===== config.mk =====
export PLATFORM = ihp-sg13g2
export DESIGN_NAME = iter_muldiv_unit
export DESIGN_NICKNAME = d
export VERILOG_FILES = /design/src/rtl/m_ext_pkg.sv /design/src/rtl/muldiv_core.sv /design/src/rtl/iter_muldiv_unit.sv
export SDC_FILE = /design/constraint.sdc
export NUM_CORES = 1
export LEC_CHECK = 0
export ABC_AREA = 0
export ABC_CLOCK_PERIOD_IN_PS = 4900
export BUFFER_PORTS_ARGS = -buffer_cell sg13g2_buf_2
export CORE_AREA = 17 17 416 220
export DETAILED_ROUTE_END_ITERATION = 7
export DIE_AREA = 0 0 433 237
export SLEW_MARGIN = 20
export SYNTH_ARGS = -nofsm -noshare
export SYNTH_HDL_FRONTEND = slang
export SYNTH_HIERARCHICAL = 1
export SYNTH_SLANG_ARGS = --single-unit

===== constraint.sdc =====
create_clock -name clk -period 4.9 [get_ports clk]
set_clock_uncertainty 0.2 [all_clocks]
set_input_delay 0.245 -clock clk [delete_from_list [all_inputs] [get_ports clk]]
set_output_delay 0.245 -clock clk [all_outputs]
set_load 0.005 [all_outputs]

===== src/rtl/m_ext_pkg.sv =====
// Shared RV32M definitions: opcodes, FSM states, and opcode classification helpers.
// Latency: none (declarations only).
// Backpressure: none (declarations only).
package m_ext_pkg;

  localparam int M_XLEN = 32;

  localparam logic [4:0] OP_MUL    = 5'b01011;
  localparam logic [4:0] OP_MULH   = 5'b01100;
  localparam logic [4:0] OP_MULHSU = 5'b01101;
  localparam logic [4:0] OP_MULHU  = 5'b01110;
  localparam logic [4:0] OP_DIV    = 5'b01111;
  localparam logic [4:0] OP_DIVU   = 5'b10000;
  localparam logic [4:0] OP_REM    = 5'b10001;
  localparam logic [4:0] OP_REMU   = 5'b10010;

  typedef enum logic [1:0] {
    S_IDLE = 2'd0,
    S_MUL  = 2'd1,
    S_DIV  = 2'd2,
    S_DONE = 2'd3
  } state_e;

  // True for any of the eight M-extension operations.
  function automatic logic is_m_op(input logic [4:0] op);
    return (op >= OP_MUL) && (op <= OP_REMU);
  endfunction

  // True for the divide/remainder half of the M-extension.
  function automatic logic is_div_op(input logic [4:0] op);
    return (op >= OP_DIV) && (op <= OP_REMU);
  endfunction

endpackage


===== src/rtl/muldiv_core.sv =====
// Unsigned iterative datapath: radix-2 shift-add multiply or restoring divide, one bit per step.
// Latency: W steps after load; the *_nxt outputs show the value after the current step.
// Backpressure: none; the caller sequences load/step.
module muldiv_core #(
  parameter int W = 32
) (
  input  logic             clk,
  input  logic             rst,
  input  logic             load,
  input  logic             step,
  input  logic             div_mode,
  input  logic [W-1:0]     a_mag,
  input  logic [W-1:0]     b_mag,
  output logic [2*W-1:0]   prod_nxt,
  output logic [W-1:0]     quot_nxt,
  output logic [W-1:0]     rem_nxt
);

  // hi: upper product half / partial remainder; lo: multiplier bits / dividend-then-quotient.
  logic [W-1:0] hi_q, hi_d;
  logic [W-1:0] lo_q, lo_d;
  logic [W-1:0] opb_q, opb_d;
  logic         mode_q, mode_d;
  logic [W:0]   sum;
  logic [W:0]   r_sh;
  logic [W:0]   diff;

  // Load operands or perform one shift-add / restore-subtract step.
  always_comb begin
    hi_d   = hi_q;
    lo_d   = lo_q;
    opb_d  = opb_q;
    mode_d = mode_q;
    sum    = {1'b0, hi_q} + (lo_q[0] ? {1'b0, opb_q} : '0);
    r_sh   = {hi_q, lo_q[W-1]};
    diff   = r_sh - {1'b0, opb_q};
    if (load) begin
      hi_d   = '0;
      mode_d = div_mode;
      if (div_mode) begin
        lo_d  = a_mag;
        opb_d = b_mag;
      end else begin
        lo_d  = b_mag;
        opb_d = a_mag;
      end
    end else if (step) begin
      if (mode_q) begin
        // A shifted remainder that overflows W bits always exceeds the divisor,
        // so the restore path never needs the top bit.
        if (!diff[W]) begin
          hi_d = diff[W-1:0];
          lo_d = {lo_q[W-2:0], 1'b1};
        end else begin
          hi_d = r_sh[W-1:0];
          lo_d = {lo_q[W-2:0], 1'b0};
        end
      end else begin
        hi_d = sum[W:1];
        lo_d = {sum[0], lo_q[W-1:1]};
      end
    end
  end

  // Datapath registers.
  always_ff @(posedge clk or posedge rst) begin
    if (rst) begin
      hi_q   <= '0;
      lo_q   <= '0;
      opb_q  <= '0;
      mode_q <= 1'b0;
    end else begin
      hi_q   <= hi_d;
      lo_q   <= lo_d;
      opb_q  <= opb_d;
      mode_q <= mode_d;
    end
  end

  assign prod_nxt = {hi_d, lo_d};
  assign quot_nxt = lo_d;
  assign rem_nxt  = hi_d;

endmodule


===== src/rtl/iter_muldiv_unit.sv =====
// RV32M iterative multiply/divide for Execute: sign handling, special cases, FSM, result register.
// Latency: 33 cycles from accept for normal ops, 1 cycle for divide-by-zero / signed overflow.
// Backpressure: mul_use stalls the pipeline from the accept cycle until the result cycle.
module iter_muldiv_unit
  import m_ext_pkg::*;
#(
  parameter int XLEN = 32,
  parameter int ITER = 32
) (
  input  logic            clk,
  input  logic            rst,
  input  logic            startE,
  input  logic [4:0]      alu_opE,
  input  logic [XLEN-1:0] SrcAE,
  input  logic [XLEN-1:0] SrcBE,
  input  logic            flushE,
  output logic            mul_use,
  output logic            flagM,
  output logic            flagD,
  output logic [XLEN-1:0] result_m
);

  localparam int            CW       = $clog2(ITER);
  localparam logic [CW-1:0] CNT_LOAD = CW'(ITER - 1);
  localparam logic [XLEN-1:0] INT_MIN = {1'b1, {(XLEN-1){1'b0}}};

  state_e            state_q, state_d;
  logic [CW-1:0]     cnt_q, cnt_d;
  logic [4:0]        op_q, op_d;
  logic              neg_q, neg_d;
  logic [XLEN-1:0]   result_q, result_d;
  logic              flag_m_q, flag_m_d;
  logic              flag_d_q, flag_d_d;

  logic              a_sgn, b_sgn, a_neg, b_neg;
  logic [XLEN-1:0]   a_mag, b_mag;
  logic              is_rem_in, div_zero, div_ovf;
  logic              mul_use_c, core_load, core_step;
  logic [2*XLEN-1:0] prod_nxt, prod_fix;
  logic [XLEN-1:0]   quot_nxt, rem_nxt, final_res;

  // Classify the incoming operands: signedness, magnitudes and divide special cases.
  always_comb begin
    a_sgn     = alu_opE inside {OP_MUL, OP_MULH, OP_MULHSU, OP_DIV, OP_REM};
    b_sgn     = alu_opE inside {OP_MUL, OP_MULH, OP_DIV, OP_REM};
    a_neg     = a_sgn & SrcAE[XLEN-1];
    b_neg     = b_sgn & SrcBE[XLEN-1];
    a_mag     = a_neg ? -SrcAE : SrcAE;
    b_mag     = b_neg ? -SrcBE : SrcBE;
    is_rem_in = (alu_opE == OP_REM) || (alu_opE == OP_REMU);
    div_zero  = (SrcBE == '0);
    div_ovf   = ((alu_opE == OP_DIV) || (alu_opE == OP_REM)) &&
                (SrcAE == INT_MIN) && (SrcBE == '1);
  end

  // Apply the latched sign to the post-step core value and pick the architectural result.
  always_comb begin
    prod_fix = neg_q ? -prod_nxt : prod_nxt;
    case (op_q)
      OP_MUL:                        final_res = prod_fix[XLEN-1:0];
      OP_MULH, OP_MULHSU, OP_MULHU:  final_res = prod_fix[2*XLEN-1:XLEN];
      OP_DIV, OP_DIVU:               final_res = neg_q ? -quot_nxt : quot_nxt;
      default:                       final_res = neg_q ? -rem_nxt : rem_nxt;
    endcase
  end

  // Next-state, stall and result-register logic.
  always_comb begin
    state_d   = state_q;
    cnt_d     = cnt_q;
    op_d      = op_q;
    neg_d     = neg_q;
    result_d  = '0;
    flag_m_d  = 1'b0;
    flag_d_d  = 1'b0;
    mul_use_c = 1'b0;
    core_load = 1'b0;
    core_step = 1'b0;
    case (state_q)
      S_IDLE: begin
        mul_use_c = startE & is_m_op(alu_opE) & ~flushE;
        if (mul_use_c) begin
          op_d  = alu_opE;
          cnt_d = CNT_LOAD;
          // A remainder takes the dividend's sign; products and quotients take A^B.
          neg_d = is_rem_in ? a_neg : (a_neg ^ b_neg);
          if (is_div_op(alu_opE) && div_zero) begin
            state_d  = S_DONE;
            flag_d_d = 1'b1;
            result_d = is_rem_in ? SrcAE : '1;
          end else if (div_ovf) begin
            state_d  = S_DONE;
            flag_d_d = 1'b1;
            result_d = is_rem_in ? '0 : INT_MIN;
          end else begin
            core_load = 1'b1;
            state_d   = is_div_op(alu_opE) ? S_DIV : S_MUL;
          end
        end
      end
      S_MUL, S_DIV: begin
        mul_use_c = 1'b1;
        core_step = 1'b1;
        if (flushE) begin
          state_d = S_IDLE;
        end else if (cnt_q == '0) begin
          state_d  = S_DONE;
          result_d = final_res;
          flag_m_d = (state_q == S_MUL);
          flag_d_d = (state_q == S_DIV);
        end else begin
          cnt_d = cnt_q - 1'b1;
        end
      end
      S_DONE: begin
        state_d = S_IDLE;
      end
      default: begin
        state_d = S_IDLE;
      end
    endcase
  end

  // Control state and output registers.
  always_ff @(posedge clk or posedge rst) begin
    if (rst) begin
      state_q  <= S_IDLE;
      cnt_q    <= '0;
      op_q     <= '0;
      neg_q    <= 1'b0;
      result_q <= '0;
      flag_m_q <= 1'b0;
      flag_d_q <= 1'b0;
    end else begin
      state_q  <= state_d;
      cnt_q    <= cnt_d;
      op_q     <= op_d;
      neg_q    <= neg_d;
      result_q <= result_d;
      flag_m_q <= flag_m_d;
      flag_d_q <= flag_d_d;
    end
  end

  muldiv_core #(.W(XLEN)) u_core (
    .clk      (clk),
    .rst      (rst),
    .load     (core_load),
    .step     (core_step),
    .div_mode (is_div_op(alu_opE)),
    .a_mag    (a_mag),
    .b_mag    (b_mag),
    .prod_nxt (prod_nxt),
    .quot_nxt (quot_nxt),
    .rem_nxt  (rem_nxt)
  );

  // A flush in the result cycle kills the pulse; reset forces the stall low immediately.
  assign mul_use  = mul_use_c & ~rst;
  assign flagM    = flag_m_q & ~flushE;
  assign flagD    = flag_d_q & ~flushE;
  assign result_m = result_q & {XLEN{~flushE}};

endmodule


Yosys cells after proc, flatten, opt, wreduce, memory -nomap -nowiden

Cells that the tools add are included.

Register bits: 144
Input bits: 73
Output and inout bits: 35
Logic and storage cells: 125

$add $sub $neg: 8
Order comparisons: 3
Equal/unequal tests: 21
Mux-type cells: 52
Bitwise gates (word level): 11
Reduce and logical (&&, ||, !) cells: 19

Operators with widths:

| operator             | number |
|---|---|
| $mux 32              | 21 |
| $neg 32->32          | 4 |
| $pmux 32 s3          | 1 |
| $eq 32x32->1 const B | 2 |
| $mux 64              | 1 |
| $neg 64->64          | 1 |
| $pmux 32 s2          | 1 |
| $eq 5x4->1 const B   | 9 |
| $add 32x33->33       | 1 |
| $sub 33x32->33       | 1 |
| $and 32x32->32       | 1 |
| $logic_not 32->1     | 1 |
| $eq 5x5->1 const B   | 3 |
| $mux 1               | 15 |
| $mux 5               | 3 |
| $mux 2               | 6 |
| $ge 5x4->1 const B   | 2 |
| $pmux 5 s2           | 1 |
| $and 1x1->1          | 7 |
| $ne 2x2->1 const B   | 3 |
| $pmux 2 s3           | 1 |
| $le 5x5->1 const B   | 1 |
| $logic_and 1x1->1    | 5 |
| $logic_not 5->1      | 1 |
| 16 further kinds     | 22 |

Depth between registers and ports, before layout

Gate-level depths: netlist (run 1).

Depth in word-level cells: 15
Mapped depth: 32
Gate-level depth less buffers: 23

By module

The synthesis (run 1) kept the hierarchy.

Modules (own cells, without submodules):

| module           | times used | cells each | area each (um^2) | sequential area each (um^2) |
|---|---|---|---|---|
| muldiv_core      | 1          | 1713       | 19801.2          | 4751.9 |
| iter_muldiv_unit | 1          | 1144       | 13414.7          | 2302.5 |

Least setup slack after synthesis (run 1)

Ideal clock, no wire load.

Kind: reg2reg
Start: register u_core.opb_q[12]
End: register result_q[30]
Library setup time: 119 ps
Arrival: 3818 ps
Required time: 4581 ps
Slack: 763 ps
Stages on the path, launching flop included: 33
Path buffers: 9
Period minus slack after synthesis: 4137 ps
Cells stage by stage: dfrbpq_1 buf_8 inv_1 a21o_1 a221oi_1 buf_2 o21ai_1 a221oi_1 a21o_1 a221oi_1 buf_4 o21ai_1 buf_2 a21o_1 a21o_1 nand3_1 a221oi_1 buf_2 xnor2_1 buf_8 buf_8 nand2_1 xnor2_1 a21oi_1 buf_1 nor4_1 and4_1 buf_1 nand4_1 o21ai_1 mux2_1 a21o_1 nand3_1

Longest elaborated chain between the ends: 11
Elaborated cells on any way between the ends: 21
Classes of those cells: add/sub (5); mux (16)

RTL lines:

| what                                              | RTL line                                       | RTL |
|---|---|---|
| start: declaration                                | muldiv_core.sv:22                              | `logic [W-1:0] opb_q, opb_d;` |
| start signal: assignment                          | muldiv_core.sv:75                              | `opb_q <= opb_d;` |
| $mux 32 / $sub 33x32->33 (equally long branches)  | muldiv_core.sv:34, muldiv_core.sv:36           |  |
| $add 32x33->33 / $mux 32 (equally long branches)  | muldiv_core.sv:34, muldiv_core.sv:51           |  |
| $mux 32 (*)                                       | muldiv_core.sv:48                              | `if (mode_q) begin` |
| $mux 32 (*)                                       | muldiv_core.sv:47                              | `end else if (step) begin` |
| $mux 32 (*)                                       | muldiv_core.sv:37                              | `if (load) begin` |
| named net prod_nxt[49]                            | iter_muldiv_unit.sv:39                         | `logic [2*XLEN-1:0] prod_nxt, prod_fix;` |
| $neg 64->64 / $neg 32->32 (equally long branches) | iter_muldiv_unit.sv:58, iter_muldiv_unit.sv:63 |  |
| $mux 64 / $mux 32 (equally long branches)         | iter_muldiv_unit.sv:58, iter_muldiv_unit.sv:63 |  |
| $pmux 32 s3 (*)                                   | iter_muldiv_unit.sv:59                         | `case (op_q)` |
| $mux 32 (*)                                       | iter_muldiv_unit.sv:106                        | `end else if (cnt_q == '0) begin` |
| $mux 32 (*)                                       | iter_muldiv_unit.sv:104                        | `if (flushE) begin` |
| $pmux 32 s2 (*)                                   | iter_muldiv_unit.sv:79                         | `case (state_q)` |
| named net result_d[30]                            | iter_muldiv_unit.sv:31                         | `logic [XLEN-1:0] result_q, result_d;` |
| end signal: assignment                            | iter_muldiv_unit.sv:139                        | `result_q <= result_d;` |
| end: declaration                                  | iter_muldiv_unit.sv:31                         |  |

Mark *: on every way through the listed nets, which the timed path passes. The rest lies on a longest branch.
A chain may end at the register's enable or synchronous reset.

Final worst setup path (run 1)

Start: register u_core.opb_q[12]
End: register result_q[13]

Longest elaborated chain between the ends: 11
Elaborated cells on any way between the ends: 21
Classes of those cells: add/sub (5); mux (16)

RTL lines:

| what                                              | RTL line                                       | RTL |
|---|---|---|
| $sub 33x32->33 (*)                                | muldiv_core.sv:36                              | `diff = r_sh - {1'b0, opb_q};` |
| $mux 32 (*)                                       | muldiv_core.sv:51                              | `if (!diff[W]) begin` |
| $mux 32 (*)                                       | muldiv_core.sv:48                              |  |
| $mux 32 (*)                                       | muldiv_core.sv:47                              |  |
| $mux 32 (*)                                       | muldiv_core.sv:37                              |  |
| named net prod_nxt[38]                            | iter_muldiv_unit.sv:39                         |  |
| $neg 64->64 / $neg 32->32 (equally long branches) | iter_muldiv_unit.sv:58, iter_muldiv_unit.sv:63 |  |
| $mux 64 / $mux 32 (equally long branches)         | iter_muldiv_unit.sv:58, iter_muldiv_unit.sv:63 |  |
| $pmux 32 s3 (*)                                   | iter_muldiv_unit.sv:59                         |  |
| $mux 32 (*)                                       | iter_muldiv_unit.sv:106                        |  |
| $mux 32 (*)                                       | iter_muldiv_unit.sv:104                        |  |
| $pmux 32 s2 (*)                                   | iter_muldiv_unit.sv:79                         |  |
| named net result_d[13]                            | iter_muldiv_unit.sv:31                         |  |

Marked as above.

==> summary.md, run 1 <==
| Metric | Value |
|---|---|
| Final ANT Viol Nets | 0 |
| Routability cong. | 0.631 |
| Most area-consuming cells after synthesis | dfrbpq_1 (21%), o21ai_1 (8.9%), xnor2_1 (8.3%) |
| R2R cell count | 31 |
| IO buf count | 107 |
| Leak | 2820 nW |
| Final WL | 116000 microns |
| Hpwl dp | 96900 microns |
| DRT Pass-1 Iters | 5 |
| Arrival time at the worst endpoint | 4.83 ns |
| Worst-case clock buffer depth | 3 |
| Min-delay src | SrcAE[0] |
| Post-Syn Nets | 2930 |
| NetSw | 0.00548 W |
| Hold EP | u_core/opb_q[0]$_DFFE_PP0P_ |
| Cell Int Power | 0.00611 W |
| Well tap count | 0 |
| Failing checks | fanout limit |
| Mapped Area | 33200 sq um |
| Worst R2R End | result_q[13]$_DFF_PP0_ |
| Seq/Total Area, Yosys | 0.212 |
| Post-place setup slack | -0.223 ns |
| Number of cells produced by synthesis | 2857 |
| Nets | 3199 |
| Pins over their fanout limit | 1 |
| Clock Sink Count | 144 |
| Rows | 53 |
| Required @ worst endpoint | 4.89 ns |
| Hold Path Depth | 4 |
| Tcrit/Tclk final | 0.987 |
| Gr usage total | 0.143 |
| Final hold vios | 0 |
| Worst path slowest cell | or4_1 |
| Fraction of layout cells with a size suffix above 1 | 0.0898 |
| DIE HEIGHT | 237 microns |
| Sequential Power Share | 0.222 |
| Area of the multi-input gates | 23000 sq um |
| Measured slew at the worst slew-check pin | 1.18 ns |
| Area leader, netlist | dfrbpq_1 |
| Yosys top cell area share | 0.212 |
| DRT iter0 DRCs | 1919 |
| Root buf cell | buf_16 |
| Setup CP Type | register to register |
| Dpl cells | 3034 |
| Switching share of total power | 0.473 |
| CTS H-tree lvls | 5 |
| Post-Layout Cell Count | 3141 |
| Vias per std cell | 7.09 |
| Die Wd | 433 microns |
| Io pins | 108 |
| FF-to-FF Start | u_core/opb_q[12]$_DFFE_PP0P_ |
| Fmax | 207 MHz |
| Die area | 103000 sq um |
| Startpoint Class | register |
| Grt ovf | 0 |
| Worst IR Drop VDD | 7.42 mV |
| P per Cell Area | 309 nW/um^2 |
| CTS tree | done |
| First-pass GRT wire length | 165000 microns |
| Largest net degree at the start of global routing | 17 |
| Combinational power share | 0.602 |
| Max-slew violation count | 0 |
| WL/cell | 36.9 microns |
| Crit. End Element | register |
| Slowest stage delay, CP | 0.34 ns |
| Hold crit path type | input port to register |
| Max Cap Viol | 0 |
| Worst skew pair latency | 0.31 ns |
| Core box area | 79800 sq um |
| Fillers | 5005 |
| Initial core utilization | 0.416 |
| Max-slew headroom | 0.531 |
| Status | finished with violations |
| P&R area growth vs syn | 12.9% |
| # DRC | 0 |
| Initial antenna violation count | 0 |
| Setup tns final | 0 ns |
| Utilization after layout | 0.470 |
| Crit path max fanout | 6 |
| Clock power frac | 0.175 |
| Final setup fails | 0 |
| YS warnings | 4 |
| Clock slew at reported path FFs | 0.02 ns |
| Worst reg-to-reg setup slack | 0.06 ns |
| Minimum clock period after layout | 4.84 ns |
| Vias in the first global route | 22100 |
| Post-route setup slack | 0.0619 ns |
| CTS Buf Count | 49 |
| Seq cells post-synth | 144 |
| Mapped Avg Cell Area | 11.6 sq um |
| Synth cell types | 37 |
| Vias | 22300 |
| FF/Latch Area | 7070 sq um |
registers in the layout, summed over array words and instances (netlist names):
| register | count |
|---|---|
| op_q | 5 |
| u_core/opb_q | 32 |
| flag_m_q | 1 |
| u_core/lo_q | 32 |
| result_q | 32 |
| neg_q | 1 |
| state_q | 2 |
| flag_d_q | 1 |
| u_core/mode_q | 1 |
| cnt_q | 5 |
| u_core/hi_q | 32 |
metrics by stage:
step           total power, W  hold slack [ns]  cell area (sq um)
4_1_cts                0.0110           0.0305              37000
3_3_place_gp          0.00879            0.103              34500
3_5_place_dp          0.00894            0.113              34500
2_1_floorplan         0.00712           0.0606              33200
6_report               0.0116           0.0877              37500
5_1_grt                0.0121           0.0339              37500
layout make-up:
| class | instances | share of cell area |
|---|---|---|
| Sequential cell | 144 | 0.188 |
| Multi-Input combinational cell | 2279 | 0.613 |
| Clock buffer | 49 | 0.0593 |
| Inverter | 87 | 0.0131 |
| Timing Repair Buffer | 565 | 0.124 |
| Clock inverter | 16 | 0.00232 |
| Antenna cell | 1 | 0.000145 |
how the worst max path moves through the flow:
stage	startpoint	endpoint	slack, ns	cells past startpoint
floorplan	u_core/opb_q[12]$_DFFE_PP0P_	result_q[30]$_DFF_PP0_	0.76	32
global placement	u_core/opb_q[16]$_DFFE_PP0P_	result_q[13]$_DFF_PP0_	-0.06	27
detailed placement	u_core/opb_q[18]$_DFFE_PP0P_	result_q[28]$_DFF_PP0_	-0.22	25
CTS	u_core/opb_q[12]$_DFFE_PP0P_	result_q[28]$_DFF_PP0_	0.07	28
global route	u_core/opb_q[12]$_DFFE_PP0P_	result_q[31]$_DFF_PP0_	-0.08	30
finish	u_core/opb_q[12]$_DFFE_PP0P_	result_q[13]$_DFF_PP0_	0.06	31
cell usage in the layout, fill, tap and decap left out, drive strengths merged, types with 73 or more instances in the layout:
cell type and instances:
nand3 73, buf 609, o21ai 326, nand2 266, a21oi 294, nor2 256
inv 103, dfrbpq 144, nor2b 112, nor3 90, xnor2 190
layer usage:
layer | up-vias | GRT usage | wire, microns
Metal1 | 10400 | - | -
Metal2 | 10300 | 0.246 | 40100
Metal3 | 1300 | 0.291 | 64100
Metal4 | 218 | 0.00413 | 6310
Metal5 | - | 0.0203 | 5430
cells by family after synthesis:
kind of cell / after synthesis / synth area share
buffers and inverters: 434 / 0.102
flip-flops: 144 / 0.212
AND/OR/NAND/NOR: 1195 / 0.319
XOR/XNOR: 255 / 0.111
multiplexers: 36 / 0.0197
AO/OA/AOI/OAI: 793 / 0.236
power groups by stage:
stage / registers (W) / clock network, W / logic, W
6_report: 0.00258 / 0.00203 / 0.00698
5_1_grt: 0.00260 / 0.00209 / 0.00740
3_3_place_gp: 0.00254 / 0 / 0.00625
3_5_place_dp: 0.00255 / 0 / 0.00640
2_1_floorplan: 0.00226 / 0 / 0.00486
4_1_cts: 0.00254 / 0.00203 / 0.00648
timing repair:
| action | 4_1_cts | 5_1_grt |
|---|---|---|
| endpoints found under the hold margin | 6 | 0 |
| resized for setup | 3 | 54 |
| setup buffers | 3 | 33 |
| hold buffers | 5 | 0 |
| pin swaps | 3 | 36 |
| setup endpoints to repair | 25 | 32 |
Yosys cell counts:
library cell	instances
o21ai_1	326
a21oi_1	293
buf_1	282
nand2_1	265
nor2_1	254
xnor2_1	190
dfrbpq_1	144
nor2b_1	112
nor3_1	88
inv_1	81
nand3_1	73
and2_1	72
xor2_1	65
or2_1	59
a21o_1	58
a22oi_1	58
a221oi_1	57
nand2b_1	56
nand4_1	54
nor4_1	52
mux2_1	36
buf_2	33
or3_1	27
and3_1	23
buf_4	23
or4_1	20
nand3b_1	14
and4_1	13
buf_8	9
inv_2	5
nor4_2	5
nand2b_2	3
nor2_2	2
nor3_2	2
a21oi_2	1
inv_4	1
nand2_2	1
worst max-delay path: cells and delay by family, from the launching register on:
| family | cells | cell delay, ns |
|---|---|---|
| AO/OA/AOI/OAI | 9 | 1.33 |
| AND/OR/NAND/NOR | 10 | 1.50 |
| XOR/XNOR | 2 | 0.29 |
| flip-flops | 1 | 0.19 |
| buffers and inverters | 10 | 1.22 |
Power figures use the tool's default switching activity.
==> run 2: changes to the inputs <==
--- a/config.mk
+++ b/config.mk
@@ -6,9 +6,10 @@
 export NUM_CORES = 1
 export LEC_CHECK = 0
 export ABC_AREA = 0
-export ABC_CLOCK_PERIOD_IN_PS = 4900
+export ABC_CLOCK_PERIOD_IN_PS = 5260
 export BUFFER_PORTS_ARGS = -buffer_cell sg13g2_buf_2
 export CORE_AREA = 17 17 416 220
+export CTS_CLUSTER_SIZE = 4
 export DETAILED_ROUTE_END_ITERATION = 7
 export DIE_AREA = 0 0 433 237
 export SLEW_MARGIN = 20
==> constraint.sdc (replaced) <==
create_clock -name clk -period 5.26 [get_ports clk]
set_clock_uncertainty 0.2 [all_clocks]
set_input_delay 0.263 -clock clk [delete_from_list [all_inputs] [get_ports clk]]
set_output_delay 0.263 -clock clk [all_outputs]
set_load 0.005 [all_outputs]
==> run 2 against run 1 <==
Against the previous run: the run still ends with fanout limit unresolved; routed wire length decreased by 2.8%; design area decreased by 2.8%; via count is 1.7% lower.
==> summary.md, run 2 (synthesis results as in run 1) <==
| Metric | Value |
|---|---|
| Most Frequent Cell on Critical Path | a221oi_1 |
| Worst setup path startpoint | u_core/opb_q[12]$_DFFE_PP0P_ (unchanged) |
| Slowest stage delay, CP | 0.29 ns (was 0.34 ns) |
| Worst skew pair latency | 0.31 ns (about the same) |
| Core box area | 79800 sq um (unchanged) |
| Initial core utilization | 0.416 (unchanged) |
| Die area | 103000 sq um (unchanged) |
| Worst reg-to-reg setup slack | 0.12 ns (was 0.06 ns) |
| Worst IR Drop VDD | 7.66 mV (was 7.42 mV) |
| Utilization after layout | 0.457 (was 0.470) |
| Failing checks | fanout limit (unchanged) |
| Highest routed layer | Metal5 (unchanged) |
| CTS H-tree lvls | 5 (unchanged) |
| Worst path slowest cell | nor4_2 (was or4_1) |
| Minimum clock period after layout | 5.14 ns (was 4.84 ns) |
| IO buf count | 107 (unchanged) |
| DRT Pass-1 Iters | 5 (unchanged) |
| Leak | 2890 nW (was 2820 nW) |
| Vias per std cell | 7.19 (was 7.09) |
| Final hold vios | 0 (unchanged) |
| Grt ovf | 0 (unchanged) |
| Root buf cell | buf_16 (unchanged) |
| Max-slew headroom | 0.495 (was 0.531) |
| Setup CP Type | register to register (unchanged) |
| DRT iter0 DRCs | 2032 (was 1919) |
| Crit path max fanout | 8 (was 6) |
| Rows | 53 (unchanged) |
| Max Cap Viol | 0 (unchanged) |
| Hold crit path type | input port to register (unchanged) |
| Fillers | 4957 (was 5005) |
| Worst-case clock buffer depth | 3 (unchanged) |
| Final setup fails | 0 (unchanged) |
| Critical Path End | result_q[26]$_DFF_PP0_ (was result_q[13]$_DFF_PP0_) |
| Required @ worst endpoint | 5.23 ns (was 4.89 ns) |
| Wire length on Metal3 | 63900 microns (was 64100 microns) |
| Fmax | 194 MHz (was 207 MHz) |
| Measured slew at the worst slew-check pin | 1.27 ns (was 1.18 ns) |
| Pins over their fanout limit | 1 (unchanged) |
| DIE HEIGHT | 237 microns (unchanged) |
| Commonest non-fill, non-tap cell in the layout | buf_1 (unchanged) |
| Startpoint Class | register (unchanged) |
| Top Family by Delay on Critical Path | compound AO/OA/AOI/OAI gates (was simple AND/OR/NAND/NOR gates) |
| Max-slew violation count | 0 (unchanged) |
| Die Wd | 433 microns (unchanged) |
| Clock Sink Count | 144 (unchanged) |
| Crit. path cell count | 30 (was 31) |
| Routability cong. | 0.640 (was 0.631) |
| Well tap count | 0 (unchanged) |
| # DRC | 0 (unchanged) |
| Tcrit/Tclk final | 0.978 (was 0.987) |
| Vias | 21900 (was 22300) |
| Clock slew at reported path FFs | 0.02 ns (about the same) |
| Metal2 wire length | 39500 microns (was 40100 microns) |
| Status | finished with violations (unchanged) |
| Hpwl dp | 94700 microns (was 96900 microns) |
| CTS tree | done (unchanged) |
| Crit. End Element | register (unchanged) |
| Gr usage total | 0.139 (was 0.143) |
| Initial antenna violation count | 0 (unchanged) |
| Fraction of layout cells with a size suffix above 1 | 0.0680 (was 0.0898) |
| Nets | 3102 (was 3199) |
| FF-to-FF Start | u_core/opb_q[12]$_DFFE_PP0P_ (unchanged) |
| Final WL | 113000 microns (was 116000 microns) |
| CTS Buf Count | 49 (unchanged) |
| Total power | 0.0105 W (was 0.0116 W) |
| P&R area growth vs syn | 9.71% (was 12.9%) |
| Metal4 wire len | 5530 microns (was 6310 microns) |
| P per Cell Area | 288 nW/um^2 (was 309 nW/um^2) |
| Crit path buffers/inverters | 9 (was 10) |
| Io pins | 108 (unchanged) |
| Largest net degree at the start of global routing | 17 (unchanged) |
| Final ANT Viol Nets | 0 (unchanged) |
| First-pass GRT wire length | 161000 microns (was 165000 microns) |
| Arrival time at the worst endpoint | 5.12 ns (was 4.83 ns) |
| R2R cell count | 30 (was 31) |
| Commonest non-fill, non-tap cells in the layout | buf_1 (330), o21ai_1 (326), a21oi_1 (293), nand2_1 (264), nor2_1 (254) (was buf_1 (386), o21ai_1 (326), a21oi_1 (290), nand2_1 (262), nor2_1 (251)) |
| WL/cell | 37.0 microns (was 36.9 microns) |
| Vias in the first global route | 21600 (was 22100) |
| Worst R2R End | result_q[26]$_DFF_PP0_ (was result_q[13]$_DFF_PP0_) |
-- run 2: changes by cell type in the layout (fill, tap and decap cells not counted), moves of 4 or more --
cell,delta
buf_1,-56
buf_2,-28
dfrbpq_2,-6
nor4_1,+5
buf_8,-4
nor3_2,-6
buf_4,-8
nor3_1,+6
dfrbpq_1,+6
nor4_2,-5
-- run 2: repair_timing --
item | 4_1_cts | 5_1_grt
resized for setup | 1 | 3
setup buffers | 0 | 8
pin swaps | 0 | 6
hold endpoints to repair | 5 | 0
endpoints found under the setup margin | 1 | 28
hold buffers | 4 | 0
-- run 2: cell type report --
class                   instances  area, sq um  area share
diodes                          2         10.9    0.000299
clock buffers                  49         2220      0.0610
clock inverters                16         87.1     0.00239
inverters                      87          488      0.0134
multi-input cells            2279        22800       0.626
flip-flops and latches        144         7050       0.194
repair buffers                468         3760       0.103
-- run 2: how the worst min path moves through the flow --
stage	startpoint	endpoint	slack [ns]	cells past startpoint
floorplan	state_q[0]$_DFFE_PP0P_	flag_d_q$_DFF_PP0_	0.06	1
global placement	cnt_q[0]$_DFFE_PP0P_	cnt_q[0]$_DFFE_PP0P_	0.10	1
detailed placement	u_core/opb_q[21]$_DFFE_PP0P_	u_core/opb_q[21]$_DFFE_PP0P_	0.10	2
CTS	flushE	flag_m_q$_DFF_PP0_	0.03	3
global route	SrcAE[0]	u_core/opb_q[0]$_DFFE_PP0P_	0.04	4
finish	flushE	flag_m_q$_DFF_PP0_	0.08	3
-- run 2: stage by stage --
stage,hold slack (ns),cells,worst slack [ns],area [sq um],setup TNS [ns]
after floorplan,0.0606,2857,1.12,33200,0
after global placement,0.102,2966,0.111,33900,0
after detailed placement,0.100,2966,-0.0547,33900,-0.0547
after CTS,0.0276,3035,0.0798,36300,0
after global routing,0.0434,3043,-0.0207,36400,-0.0207
final,0.0786,3045,0.116,36400,0
-- run 2: routing by layer --
layer | vias up | track usage
Metal2 | 10300 | 0.239
Metal1 | 10200 | -
Metal4 | 174 | 0.00472
Metal3 | 1234 | 0.288
Metal5 | - | 0.0133
-- run 2: worst min-delay path: cells and delay by family --
kind | cells | cell delay, ns
buf+inv | 1 | 0.10
simple gates | 2 | 0.16
-- run 2: where the power goes --
part           total [W]  internal (W)  switching (W)
Combinational    0.00620       0.00214        0.00407
Clock            0.00189       0.00136       0.000528
Sequential       0.00239       0.00202       0.000374
==> run 3: changes to the inputs <==
--- a/config.mk
+++ b/config.mk
@@ -8,10 +8,11 @@
 export ABC_AREA = 0
 export ABC_CLOCK_PERIOD_IN_PS = 5260
 export BUFFER_PORTS_ARGS = -buffer_cell sg13g2_buf_2
-export CORE_AREA = 17 17 416 220
+export CORE_AREA = 18 18 417 221
 export CTS_CLUSTER_SIZE = 4
 export DETAILED_ROUTE_END_ITERATION = 7
-export DIE_AREA = 0 0 433 237
+export DIE_AREA = 0 0 435 239
+export SETUP_SLACK_MARGIN = 0.15
 export SLEW_MARGIN = 20
 export SYNTH_ARGS = -nofsm -noshare
 export SYNTH_HDL_FRONTEND = slang
==> run 3 against run 2 <==
Against the previous run: the flow still finishes with violations (fanout limit); sequential cell count did not move; highest routed layer unchanged; total power up 0.22%; combinational power is essentially flat; clock power about the same.
==> summary.md, run 3 (synthesis results as in run 1) <==
| Metric | Value |
|---|---|
| WL/cell | 37.0 microns (about the same) |
| Clock slew at reported path FFs | 0.02 ns (about the same) |
| Status | finished with violations (unchanged) |
| Crit. End Element | register (unchanged) |
| Fin area | 36600 sq um (was 36400 sq um) |
| Utilization after layout | 0.459 (was 0.457) |
| Grt ovf | 0 (unchanged) |
| Measured slew at the worst slew-check pin | 1.20 ns (was 1.27 ns) |
| R2R cell count | 29 (was 30) |
| Vias | 21900 (about the same) |
| Io pins | 108 (unchanged) |
| Slowest stage delay, CP | 0.28 ns (was 0.29 ns) |
| IO buf count | 107 (unchanged) |
| Clock Sink Count | 144 (unchanged) |
| Hold Path Depth | 2 (was 3) |
| Worst skew pair latency | 0.31 ns (about the same) |
| Failing checks | fanout limit (unchanged) |
| Largest net degree at the start of global routing | 17 (unchanged) |
| DRT Pass-1 Iters | 5 (unchanged) |
| Arrival time at the worst endpoint | 5.02 ns (was 5.12 ns) |
| # DRC | 0 (unchanged) |
| Metal4 wire len | 6230 microns (was 5530 microns) |
| Final ANT Viol Nets | 0 (unchanged) |
| Minimum clock period after layout | 5.07 ns (was 5.14 ns) |
| CTS tree | done (unchanged) |
| Final WL | 113000 microns (about the same) |
| Root buf cell | buf_16 (unchanged) |
| Nets | 3114 (was 3102) |
| Core box area | 79800 sq um (unchanged) |
| Initial core utilization | 0.416 (unchanged) |
| DIE HEIGHT | 239 microns (was 237 microns) |
| DP Area | 33900 sq um (about the same) |
| Crit path max fanout | 8 (unchanged) |
| Initial antenna violation count | 0 (unchanged) |
| Worst path slowest cell | or4_1 (was nor4_2) |
| Worst-case clock buffer depth | 3 (unchanged) |
| Wire length on Metal3 | 63400 microns (was 63900 microns) |
| Total power | 0.0105 W (about the same) |
| Die area | 104000 sq um (was 103000 sq um) |
| Fraction of layout cells with a size suffix above 1 | 0.0733 (was 0.0680) |
| Final setup fails | 0 (unchanged) |
| Vias per std cell | 7.16 (was 7.19) |
| Worst IR Drop VDD | 10.7 mV (was 7.66 mV) |
| Fmax | 197 MHz (was 194 MHz) |
| Cell Int Power | 0.00552 W (was 0.00551 W) |
| Highest routed layer | Metal5 (unchanged) |
| NetSw | 0.00498 W (was 0.00497 W) |
| Commonest non-fill, non-tap cells in the layout | buf_1 (344), o21ai_1 (326), a21oi_1 (292), nand2_1 (263), nor2_1 (253) (was buf_1 (330), o21ai_1 (326), a21oi_1 (293), nand2_1 (264), nor2_1 (254)) |
| Die Wd | 435 microns (was 433 microns) |
| Pins over their fanout limit | 1 (unchanged) |
| Clock power frac | 0.179 (was 0.180) |
| Metal2 wire length | 39000 microns (was 39500 microns) |
| P per Cell Area | 287 nW/um^2 (was 288 nW/um^2) |
| Max Cap Viol | 0 (unchanged) |
| Setup tns final | 0 ns (unchanged) |
| Final hold vios | 0 (unchanged) |
| Max-slew headroom | 0.521 (was 0.495) |
| Most Frequent Cell on Critical Path | a221oi_1 (unchanged) |
| Leak | 2880 nW (was 2890 nW) |
| Setup CP Type | register to register (unchanged) |
| RSZ-0062 raised after global routing | no |
| DRT iter0 DRCs | 1921 (was 2032) |
| Hpwl dp | 95500 microns (was 94700 microns) |
| Hold crit path type | input port to register (unchanged) |
| Rows | 53 (unchanged) |
| Gr usage total | 0.137 (was 0.139) |
| Vias in the first global route | 21600 (about the same) |
| Combinational power share | 0.593 (was 0.592) |
| Sequential Power Share | 0.228 (about the same) |
| First-pass GRT wire length | 162000 microns (was 161000 microns) |
| Well tap count | 0 (unchanged) |
| Max-slew violation count | 0 (unchanged) |
| P&R area growth vs syn | 10.2% (was 9.71%) |
| Commonest non-fill, non-tap cell in the layout | buf_1 (unchanged) |
| Tcrit/Tclk final | 0.963 (was 0.978) |
| Routability cong. | 0.635 (was 0.640) |
| Switching share of total power | 0.474 (about the same) |
| CTS Buf Count | 49 (unchanged) |
| Required @ worst endpoint | 5.21 ns (was 5.23 ns) |
| Startpoint Class | register (unchanged) |
| CTS H-tree lvls | 5 (unchanged) |
[run 3: cell types whose count changed in the layout (fill, tap and decap cells not counted), sizes merged]
cell,delta
buf,+13
dlygate4sd3,-1
[run 3: critical path, delay by kind of cell (launching register included)]
family,cells,cell delay [ns]
xor+xnor,1,0.12
compound gates,15,2.30
buf+inv,7,0.92
simple gates,6,1.14
flops,1,0.26
[run 3: path summary, 6_finish.rpt]
path                                               from                      endpoint  slack [ns]
min reg2reg                u_core/opb_q[21]$_DFFE_PP0P_  u_core/opb_q[21]$_DFFE_PP0P_        0.11
min in group asynchronous                           rst            flag_m_q$_DFF_PP0_        0.41
max reg2reg                u_core/opb_q[12]$_DFFE_PP0P_         result_q[8]$_DFF_PP0_        0.19
max                        u_core/opb_q[12]$_DFFE_PP0P_         result_q[8]$_DFF_PP0_        0.19
min                                          alu_opE[0]           op_q[0]$_DFFE_PP0P_        0.05
max in group asynchronous                           rst  u_core/opb_q[14]$_DFFE_PP0P_        3.20
[run 3: per-stage QoR]
stage / hold slack [ns] / worst slack (ns) / std cells
after floorplan: 0.0606 / 1.12 / 2857
after global placement: 0.105 / 0.136 / 2966
after detailed placement: 0.101 / -0.0849 / 2966
after CTS: 0.00694 / 0.174 / 3039
after global routing: 0.00835 / 0.0711 / 3055
final: 0.0536 / 0.194 / 3057
[run 3: cell type report]
class,count,area [sq um]
multi-input combinational,2279,22900
timing repair buffer,480,3810
antenna,2,10.9
fill,4982,43200
clock inverter,16,87.1
sequential,144,7050
clock buffer,49,2220
inverter,87,488
[run 3: power groups by stage]
stage               combinational (W)  clock, W  sequential [W]
CTS                           0.00585   0.00188         0.00237
detailed placement            0.00577         0         0.00238
floorplan                     0.00452         0         0.00211
global route                  0.00662   0.00194         0.00243
global placement              0.00566         0         0.00237
finish                        0.00623   0.00188         0.00240
[run 3: layer usage]
metal   vias up  track usage
Metal5        -       0.0175
Metal3     1275        0.284
Metal1    10300            -
Metal2    10200        0.233
Metal4      184      0.00481
[run 3: timing repair]
item	CTS	global route
hold buffers	3	0
setup buffers	5	16
endpoints found under the hold margin	5	0
gates resized for setup	1	28
setup endpoints to repair	24	28
pin swaps	5	20
